`config.mk`:
```
export PLATFORM = ihp-sg13g2
export DESIGN_NAME = alu_seq
export DESIGN_NICKNAME = d
export VERILOG_FILES = /design/src/rtl/alu_seq.sv
export SDC_FILE = /design/constraint.sdc
export NUM_CORES = 1
export LEC_CHECK = 0
export BUFFER_PORTS_ARGS = -buffer_cell sg13g2_buf_2
export CAP_MARGIN = 25
export CORE_UTILIZATION = 40
export CTS_BUF_LIST = sg13g2_buf_16
export DETAILED_ROUTE_END_ITERATION = 7
export PLACE_DENSITY = 0.56
export SYNTH_ARGS = -nofsm -noshare
export SYNTH_HDL_FRONTEND = slang
export SYNTH_SLANG_ARGS = --single-unit
export TNS_END_PERCENT = 1
```
`constraint.sdc`:
```
create_clock -name clk -period 3.54 [get_ports clk]
set_input_delay 0.531 -clock clk [delete_from_list [all_inputs] [get_ports clk]]
set_output_delay 0.531 -clock clk [all_outputs]
set_load 0.03 [all_outputs]
```
`src/rtl/alu_seq.sv`:
```
// ---------------------------------------------------------------------------
// alu_seq -- sequential 32-bit ALU with a bit-serial right shifter.
//
// Add/sub/and/or and the reserved ops resolve on the accept edge and go
// straight to DONE. Shifts by a non-zero amount walk through SHIFT one bit
// per cycle, so an n-bit shift takes n+1 cycles from accept to out_valid.
// One request is in flight at a time; the request/response handshake is
// decoded purely from the FSM state.
//
// Optional feature: define ALU_SEQ_ZERO_FLAG_EN to add the 'zero' output
// (C == 0, valid in every state). Without it the port and logic are absent.
//
// Ports
//   clk        system clock, rising-edge
//   reset      asynchronous active-high reset
//   in_valid   request present on A/B/ALUOp
//   in_ready   block can take a request (IDLE only)
//   A, B       operands; B[4:0] is the shift amount for ops 4/5
//   ALUOp      0 add, 1 sub, 2 and, 3 or, 4 srl, 5 sra, 6/7 reserved (C=0)
//   out_valid  C holds a result (DONE only)
//   out_ready  consumer takes C this cycle
//   C          result
//   busy       state != IDLE
//   zero       C == 0 (ALU_SEQ_ZERO_FLAG_EN only)
// ---------------------------------------------------------------------------
module alu_seq (
    input  logic        clk,
    input  logic        reset,
    input  logic        in_valid,
    output logic        in_ready,
    input  logic [31:0] A,
    input  logic [31:0] B,
    input  logic [2:0]  ALUOp,
    output logic        out_valid,
    input  logic        out_ready,
    output logic [31:0] C,
    output logic        busy
`ifdef ALU_SEQ_ZERO_FLAG_EN
   ,output logic        zero
`endif
);

    localparam int W = 32;

    localparam logic [2:0] OP_ADD = 3'd0;
    localparam logic [2:0] OP_SUB = 3'd1;
    localparam logic [2:0] OP_AND = 3'd2;
    localparam logic [2:0] OP_OR  = 3'd3;
    localparam logic [2:0] OP_SRL = 3'd4;
    localparam logic [2:0] OP_SRA = 3'd5;

    typedef enum logic [1:0] {
        IDLE  = 2'd0,
        SHIFT = 2'd1,
        DONE  = 2'd2
    } state_t;

    state_t state_q, state_nxt;

    // res_q is both the shift work register and the result register: while
    // in SHIFT it holds the partially shifted operand, in DONE the answer.
    logic [W-1:0] res_q;
    logic [4:0]   cnt_q;
    logic         sra_q;    // latched: fill vacated MSB with the sign bit

    logic         accept;
    logic         is_shift;
    logic [4:0]   shamt;
    logic [W-1:0] alu_res;

    assign accept   = in_valid && (state_q == IDLE);
    assign is_shift = (ALUOp == OP_SRL) || (ALUOp == OP_SRA);
    assign shamt    = B[4:0];

    // Single-cycle result; for shifts this is the starting work value,
    // which is also the final answer when the shift amount is zero.
    always_comb begin
        alu_res = '0;
        case (ALUOp)
            OP_ADD:         alu_res = A + B;
            OP_SUB:         alu_res = A - B;
            OP_AND:         alu_res = A & B;
            OP_OR:          alu_res = A | B;
            OP_SRL, OP_SRA: alu_res = A;
            default:        alu_res = '0;
        endcase
    end

    // ---------------- FSM ----------------
    always_ff @(posedge clk or posedge reset) begin
        if (reset) state_q <= IDLE;
        else       state_q <= state_nxt;
    end

    always_comb begin
        state_nxt = state_q;
        case (state_q)
            IDLE: begin
                if (in_valid) begin
                    if (is_shift && (shamt != 5'd0)) state_nxt = SHIFT;
                    else                             state_nxt = DONE;
                end
            end
            // Leave on the edge that performs the last shift (counter 1->0).
            SHIFT: if (cnt_q == 5'd1) state_nxt = DONE;
            DONE:  if (out_ready)     state_nxt = IDLE;
            default: state_nxt = IDLE;
        endcase
    end

    // ---------------- datapath ----------------
    always_ff @(posedge clk or posedge reset) begin
        if (reset) begin
            res_q <= '0;
            cnt_q <= '0;
            sra_q <= 1'b0;
        end else if (accept) begin
            res_q <= alu_res;
            if (is_shift) begin
                cnt_q <= shamt;
                sra_q <= (ALUOp == OP_SRA);
            end
        end else if (state_q == SHIFT) begin
            res_q <= {sra_q & res_q[W-1], res_q[W-1:1]};
            cnt_q <= cnt_q - 5'd1;
        end
    end

    // ---------------- outputs ----------------
    assign in_ready  = (state_q == IDLE);
    assign out_valid = (state_q == DONE);
    assign busy      = (state_q != IDLE);
    assign C         = res_q;

`ifdef ALU_SEQ_ZERO_FLAG_EN
    assign zero = (res_q == '0);
`endif

`ifndef SYNTHESIS
    // SHIFT is only entered with a non-zero count.
    a_shift_cnt: assert property (@(posedge clk) disable iff (reset)
        (state_q == SHIFT) |-> (cnt_q != 5'd0));
    // A stalled result must not move.
    a_done_hold: assert property (@(posedge clk) disable iff (reset)
        (state_q == DONE && !out_ready) |=> (state_q == DONE && $stable(res_q)));
`endif

endmodule

```
==> impl_metrics.ini, run 1 <==
[drt]
wirelength_um = 30600
post_drt_wl_per_cell_um = 26.0
vias = 7555
first_iter_violations = 397
drc = 0
ant_nets = 0
firstDrtPassIters = 4
vias_per_cell = 6.42

[finish]
nets = 1250
final_cell_mix = o21ai_1 (143), nor2_1 (121), buf_1 (119), buf_2 (109), nand2_1 (106)
antenna_cells = 0
syn_to_final_growth_pct = 12.7
n_fill_cell = 1881
layout-drive-gt1-share_pct = 11.0
final_area_sq_mm = 0.0129
final_common_cell = o21ai_1
multi_input_area_sq_mm = 0.00836
seqCellArea_sq_mm = 0.00196

[floorplanning]
die_w_um = 204
core_area_sq_mm = 0.0280
ioPinCount = 106
n_tap_cell = 0
row_count = 44
die_h_um = 204
fp.dieArea_sq_mm = 0.0417
start_util_pct = 40.9

[timing]
finalSetupViolCount = 0
max_slew_margin_pct = 85.2
drv_slew = 0
finClkSkew_ns = 0.00237
rsz0062_at_grt = no
min_period_over_period_pct = 94.0
finalSetupTns_ns = 0
max_freq_mhz = 300
worst_pin_slew_ns = 0.370
timing.final.crit_period_ns = 3.33
fanout_violations = 0
finalHoldViolCount = 0

[place]
place.gp.congestion = 0.498
placed_area_sq_mm = 0.0125
dp_hpwl_um = 25300
portBuffers = 105

[hold_path]
min_from = sra_q
min_path_type = reg -> reg
holdPathEnd = sra_q
hold_path_depth = 2

[synthesis]
synth.area.top_cells = dfrbpq_1 (17%), o21ai_1 (11%), a21oi_1 (8.0%)
synth_top_cell_by_area = dfrbpq_1
synth_seq_cells = 40
synth_top_area_share_pct = 17.1
yosysSeqAreaShare_pct = 17.1
yosysUniqueCellTypes = 33
synth_area_sq_mm = 0.0115
synth_warnings = 1
post_synth.cell_area_avg_sq_um = 11.0
synth_nets = 1113
syn_inst = 1042

[setup_path]
r2r_slack_ns = 1.90
path_class = in -> reg
critPathMostFrequentCell = a221oi_1
r2r_cells = 6
r2r-end = C[25]
r2r-start = state_q[0]
required_ns = 3.58
crit_arrival_ns = 3.37
cp-end-kind = register
path_cells = buf_2 > nor4_2 > nand2_2 > o21ai_1 > xnor2_1 > xnor2_1 > and3_1 > nor2_1 > a221oi_1 > o21ai_1 > a221oi_1 > or4_1 > a221oi_1 > or3_1 > a221oi_1 > xnor2_1 > o21ai_1
slowest_delay_ns = 0.30
start_kind = input port
worstPathMaxFanout = 7
cp_slowest_cell = nor4_2

[cts]
cts_sinks = 40
h-tree-depth = 3
cts_made_buffers = 9
clk_latency_ns = 0.16
clk_pin_slew_ns = 0.02
cts_tree = built
clock_path_buffers = 2
clockRootBuffer = buf_16

[power]
p_per_area_mw_per_mm2 = 207
power_mw = 2.67
leakagePower_nw = 980
ir_drop_mv = 5.35

[global_route]
grt_overflow_total = 0
grt_pass1_vias = 7623
grt_max_degree = 9
grtUsageTotal_pct = 9.62
grt_pass1_wl_um = 47600
antenna_found_initial = 0

[status]
status = finished, final reports clean

[flow_run]
max-cap-violations = 0
worst max-delay path: cells and delay by family:
family / cells / cell delay, ns
XOR/XNOR: 3 / 0.46
AO/OA/AOI/OAI: 7 / 1.20
buffers and inverters: 1 / 0.08
AND/OR/NAND/NOR: 6 / 1.09
cells in the mapped netlist:
library cell / number
o21ai_1: 143
nor2_1: 121
nand2_1: 108
a21oi_1: 101
buf_1: 85
inv_1: 53
xnor2_1: 47
a221oi_1: 42
a22oi_1: 40
dfrbpq_1: 40
nand3_1: 35
and2_1: 31
a21o_1: 27
nor3_1: 27
mux2_1: 18
xor2_1: 18
nor2b_1: 16
nand2b_1: 15
buf_2: 12
or2_1: 12
nor4_1: 11
nand4_1: 6
or3_1: 6
or4_1: 6
and4_1: 4
buf_4: 4
buf_8: 3
nand3b_1: 3
nor4_2: 3
nor3_2: 2
a21oi_2: 1
and3_1: 1
nor2_2: 1
stage by stage:
stage	instances	hold slack (ns)	setup WS (ns)	utilization, %
global placement	1165	0.295	0.111	44.5
global route	1177	0.324	0.0111	46.1
CTS	1174	0.304	0.189	45.9
detailed placement	1165	0.298	0.0105	44.5
finish	1177	0.299	0.211	46.1
floorplan	1042	0.264	0.512	-
metal layers:
metal / wire [um] / global-route usage [%] / up-vias / part of all wire [%]
Metal2: 14200 / 21.3 / 3466 / 46
Metal1: - / - / 3937 / -
Metal5: 0 / 0 / - / 0
Metal3: 15600 / 17.4 / 152 / 51
Metal4: 788 / 0 / 0 / 2.6
what timing repair did:
item	CTS	global route
hold buffers	0	0
endpoints found under the setup margin	0	3
resized for setup	0	3
setup buffers	0	3
logic make-up (layout without fill, tap and decap cells):
logic type	count (synthesis)	in the layout	synth area share, %
and+or+nand+nor	408	408	30.2
DFF	40	40	17.1
muxes	18	18	2.85
buffers and inverters	157	292	9.98
AOI/OAI and AO/OA	354	354	31.6
xor gates and xnor gates	65	65	8.24
registers in the layout (all words and copies together) (netlist names):
register / cells
cnt_q: 5
sra_q: 1
state_q: 2
C: 32
worst max-delay path by stage:
stage                  start    end  slack, ns  cells after the start
floorplan           ALUOp[2]  C[31]       0.51                     19
detailed placement      B[3]  C[31]       0.01                     17
global route            B[0]  C[31]       0.01                     17
global placement        B[0]  C[31]       0.11                     19
CTS                     B[3]  C[31]       0.19                     17
finish                  B[0]  C[31]       0.21                     17
power by group:
group          internal, mW  switching, mW
clock network         0.368          0.142
logic                 0.447          0.703
registers             0.904          0.104
total                  1.72          0.949
cell type report:
type,instances,area share [%]
Timing Repair Buffer,230,14.6
Inverter,53,2.24
Multi-Input combinational cell,845,64.8
Clock buffer,9,3.16
Sequential cell,40,15.2
Note: power is estimated with default switching activity, not from simulation.
==> run 2: changes to the inputs <==
Settings changed: ABC_CLOCK_PERIOD_IN_PS from default to 4000.
Clock period 3.54 ns to 4 ns, I/O delays scaled along.
==> impl_metrics.ini, run 2 (synthesis gave the netlist of run 1 again) <==
[status]
status = finished, final reports clean

[hold_path]
min_from = cnt_q[4]
hold_path_depth = 2
min_path_type = reg -> reg

[floorplanning]
fp.dieArea_sq_mm = 0.0417
core_area_sq_mm = 0.0280
die_w_um = 204
n_tap_cell = 0
ioPinCount = 106
die_h_um = 204
start_util_pct = 40.9
row_count = 44

[setup_path]
critPathMostFrequentCell = a221oi_1
path_class = in -> reg
cp-end-kind = register
r2r-start = state_q[0]
crit_arrival_ns = 3.56
start_kind = input port
slowest_delay_ns = 0.32
worstPathMaxFanout = 8
cp_slowest_cell = nor4_1
startpoint = B[0]
r2r_cells = 7
required_ns = 4.04
path_cells = buf_2 > nor4_2 > nand2_1 > nor4_1 > nor2_1 > xnor2_1 > a221oi_1 > o21ai_1 > nand3_1 > a221oi_1 > a221oi_1 > or4_1 > a221oi_1 > nor2_1 > a221oi_1 > xnor2_1 > o21ai_1

[timing]
timing.final.crit_period_ns = 3.52
setup_ws_ns = 0.481
max_freq_mhz = 284
rsz0062_at_grt = no
min_period_over_period_pct = 88.0
holdWs_ns = 0.304
finalSetupViolCount = 0
finClkSkew_ns = 0.00292
finalSetupTns_ns = 0
max_slew_margin_pct = 85.4
finalHoldViolCount = 0
drv_slew = 0
fanout_violations = 0
worst_pin_slew_ns = 0.367

[place]
place.gp.congestion = 0.499
place_ws_ns = 0.312
dp_hpwl_um = 25100
portBuffers = 105
placed_cells = 1142

[global_route]
grt_pass1_wl_um = 46900
grt_overflow_total = 0
grt_max_degree = 9
grtUsageTotal_pct = 9.49
grt_pass1_vias = 7390
antenna_found_initial = 0

[cts]
cts_sinks = 40
clock_path_buffers = 2
cts_made_buffers = 9
ctsResizeCount = 0
clk_latency_ns = 0.16
clk_pin_slew_ns = 0.02
h-tree-depth = 3
post-cts-setup-buffers = 0
cts.hold.buffers_added = 0
cts_tree = built
clockRootBuffer = buf_16

[flow_run]
max-cap-violations = 0

[drt]
ant_nets = 0
post_drt_wl_per_cell_um = 26.2
wirelength_metal2_um = 14100
wl_metal4_um = 777
dr.max_layer_used = Metal5
drc = 0
vias = 7404
vias_per_cell = 6.43
routed-wl-metal3_um = 15300
wirelength_um = 30200
first_iter_violations = 449
firstDrtPassIters = 4

[finish]
n_fill_cell = 1854
largest_reg_flops = 32
syn_to_final_growth_pct = 10.7
final_cell_mix = o21ai_1 (143), nor2_1 (121), nand2_1 (108), buf_2 (108), a21oi_1 (101)
nets = 1224
layout-drive-gt1-share_pct = 10.8
final_common_cell = o21ai_1
final_cell_count_no_fill = 1151
antenna_cells = 0

[power]
p_per_area_mw_per_mm2 = 186
power_mw = 2.36
leakagePower_nw = 999
ir_drop_mv = 3.87
run 2: cell count changes in the layout (fill, tap and decap cells not counted):
cell     before  now
a21oi_2       2    1
buf_2       109  108
a21oi_1     100  101
buf_4         1    0
buf_8         1    0
nand2_2       2    0
nand2_1     106  108
buf_1       119   96
run 2: final cells by class:
cell class,instances,area (sq um),area share [%]
inverters,53,288,2.28
multi-input cells,845,8350,65.8
flip-flops and latches,40,1960,15.5
repair buffers,204,1680,13.2
clock buffers,9,408,3.22
run 2: power breakdown:
| group | switching, mW | internal, mW | total (mW) |
|---|---|---|---|
| clock | 0.128 | 0.326 | 0.455 |
| sequential | 0.0930 | 0.800 | 0.893 |
| combinational | 0.618 | 0.391 | 1.01 |
| total | 0.838 | 1.52 | 2.36 |
run 2: critical path, delay by kind of cell:
kind	cells	cell delay, ns
AOI/OAI and AO/OA	7	1.12
xor gates and xnor gates	2	0.28
buffers and inverters	1	0.10
and+or+nand+nor	7	1.46
run 2: path summary, 6_finish.rpt:
| check | slack (ns) | to |
|---|---|---|
| max | 0.48 | C[31] |
| min in group asynchronous | 0.72 | state_q[0] |
| max reg2reg | 2.50 | C[20] |
| min reg2reg | 0.30 | cnt_q[4] |
| min | 0.30 | cnt_q[4] |
| max in group asynchronous | 2.39 | C[22] |
run 2: routing by layer:
layer   vias to the layer above  track usage [%]
Metal1                     3882                -
Metal5                        -                0
Metal2                     3373             21.3
Metal4                        2                0
Metal3                      147             17.0
run 2: metrics by stage:
stage	area, sq um	utilization [%]
finish	12700	45.3
detailed placement	12300	43.8
global placement	12300	43.8
floorplan	11500	-
global route	12700	45.3
CTS	12700	45.3
==> run 3: changes to the inputs <==
Settings changed: ABC_CLOCK_PERIOD_IN_PS 4000 to 3500.
Clock period 4 ns to 3.5 ns, I/O delays scaled along.
==> impl_metrics.ini, run 3 (synthesis gave the netlist of run 1 again) <==
[cts]
clock_path_buffers = 2
cts.hold.buffers_added = 0
cts_sinks = 40
clk_latency_ns = 0.16
cts_made_buffers = 9
clk_pin_slew_ns = 0.02
cts_tree = built
clockRootBuffer = buf_16
h-tree-depth = 3

[floorplanning]
core_area_sq_mm = 0.0280
start_util_pct = 40.9
ioPinCount = 106
die_w_um = 204
row_count = 44
fp.dieArea_sq_mm = 0.0417
n_tap_cell = 0
die_h_um = 204

[drt]
ant_nets = 0
wirelength_metal2_um = 14100
drc = 0
wirelength_um = 30500
vias_per_cell = 6.41
wl_metal4_um = 854
firstDrtPassIters = 4
vias = 7583
routed-wl-metal3_um = 15500
first_iter_violations = 404
post_drt_wl_per_cell_um = 25.7

[global_route]
grt_pass1_vias = 7435
grt_overflow_total = 0
top_usage_layer = Metal2
grtUsageTotal_pct = 9.51
grt_max_degree = 9
antenna_found_initial = 0
grt_pass1_wl_um = 47300
grtUsagemetal3_pct = 17.3
gr-usage-metal2_pct = 21.0
grt_use_metal4_pct = 0.0214

[power]
switching_power_mw = 0.967
p_clk_share_pct = 19.1
leakagePower_nw = 983
ir_drop_mv = 3.20
intPower_mw = 1.74
swShare_pct = 35.7
power_frac_comb_pct = 43.2
power_mw = 2.71
p_per_area_mw_per_mm2 = 209
seqPwrFrac_pct = 37.7

[setup_path]
crit_arrival_ns = 3.29
start_kind = input port
critPathMostFrequentCell = a221oi_1
worstPathMaxFanout = 8
slowest_delay_ns = 0.27
cp-end-kind = register
path_cells = buf_2 > buf_1 > a21o_1 > a221oi_1 > nand2b_1 > a22oi_1 > a21o_1 > a21oi_2 > o21ai_1 > a221oi_1 > buf_2 > o21ai_1 > a221oi_1 > or4_1 > a221oi_1 > nor2_1 > a221oi_1 > xnor2_1 > o21ai_1
startpoint = B[0]
path_class = in -> reg
required_ns = 3.54
cp_slowest_cell = or4_1
r2r-start = state_q[1]

[flow_run]
max-cap-violations = 0

[finish]
multi_input_area_sq_mm = 0.00836
nets = 1256
syn_to_final_growth_pct = 13.2
largest_reg_flops = 32
final_common_cell = o21ai_1
final_cell_count_no_fill = 1183
antenna_cells = 0
layout-drive-gt1-share_pct = 11.2
n_fill_cell = 1845
seqCellArea_sq_mm = 0.00196
final_cell_mix = o21ai_1 (143), buf_1 (122), nor2_1 (120), buf_2 (112), nand2_1 (107)

[hold_path]
min_path_type = reg -> reg
min_from = cnt_q[4]

[timing]
finalSetupTns_ns = 0
finalSetupViolCount = 0
timing.final.crit_period_ns = 3.25
min_period_over_period_pct = 92.9
max_freq_mhz = 308
max_slew_margin_pct = 86.6
finClkSkew_ns = 0.00245
fanout_violations = 0
setup_ws_ns = 0.250
finalHoldViolCount = 0
worst_pin_slew_ns = 0.336
drv_slew = 0
holdWs_ns = 0.300

[place]
place.gp.congestion = 0.498
place_ws_ns = -0.0278
portBuffers = 105
dp_hpwl_um = 25400
placed_cells = 1162

[status]
status = finished, final reports clean
-- run 3: cell count changes in the layout (fill, tap and decap cells not counted), sizes merged --
| cell | delta |
|---|---|
| buf | +32 |
-- run 3: final cells by class --
cell class | count | area share [%]
clock buffer | 9 | 3.15
sequential | 40 | 15.1
timing repair buffer | 236 | 15.0
multi-input combinational | 845 | 64.5
inverter | 53 | 2.23
-- run 3: per-stage QoR --
step	utilization (%)	cell area [sq um]
finish	46.2	13000
CTS	45.8	12800
floorplan	-	11500
detailed placement	44.4	12400
global route	46.2	13000
global placement	44.4	12400
-- run 3: repair_timing --
action | in CTS | in global routing
setup endpoints to repair | 0 | 6
setup buffers | 0 | 12
resized for setup | 0 | 4
-- run 3: critical path, delay by kind of cell --
kind | cells | cell delay, ns
buffers and inverters | 3 | 0.39
AOI/OAI and AO/OA | 12 | 1.80
xor gates and xnor gates | 1 | 0.13
and+or+nand+nor | 3 | 0.45
-- run 3: path summary, 6_finish.rpt --
path,endpoint,slack [ns],cells after the start
min in group asynchronous,C[3],0.67,2
min,cnt_q[4],0.30,2
max,C[31],0.25,19
max in group asynchronous,C[15],2.13,5
max reg2reg,cnt_q[2],2.05,7
min reg2reg,cnt_q[4],0.30,2
-- run 3: power groups by stage --
| stage | clock [mW] | combinational [mW] | sequential (mW) |
|---|---|---|---|
| 6_report | 0.518 | 1.17 | 1.02 |
| 3_3_place_gp | 0 | 1.15 | 1.03 |
| 2_1_floorplan | 0 | 0.660 | 1.15 |
| 3_5_place_dp | 0 | 1.16 | 1.03 |
| 4_1_cts | 0.525 | 1.17 | 1.02 |
| 5_1_grt | 0.540 | 1.29 | 1.04 |
-- run 3: layer usage --
| layer | part of all wire, % | vias up |
|---|---|---|
| Metal5 | 0.0099 | - |
| Metal2 | 46 | 3473 |
| Metal1 | - | 3947 |
| Metal3 | 51 | 161 |
| Metal4 | 2.8 | 2 |
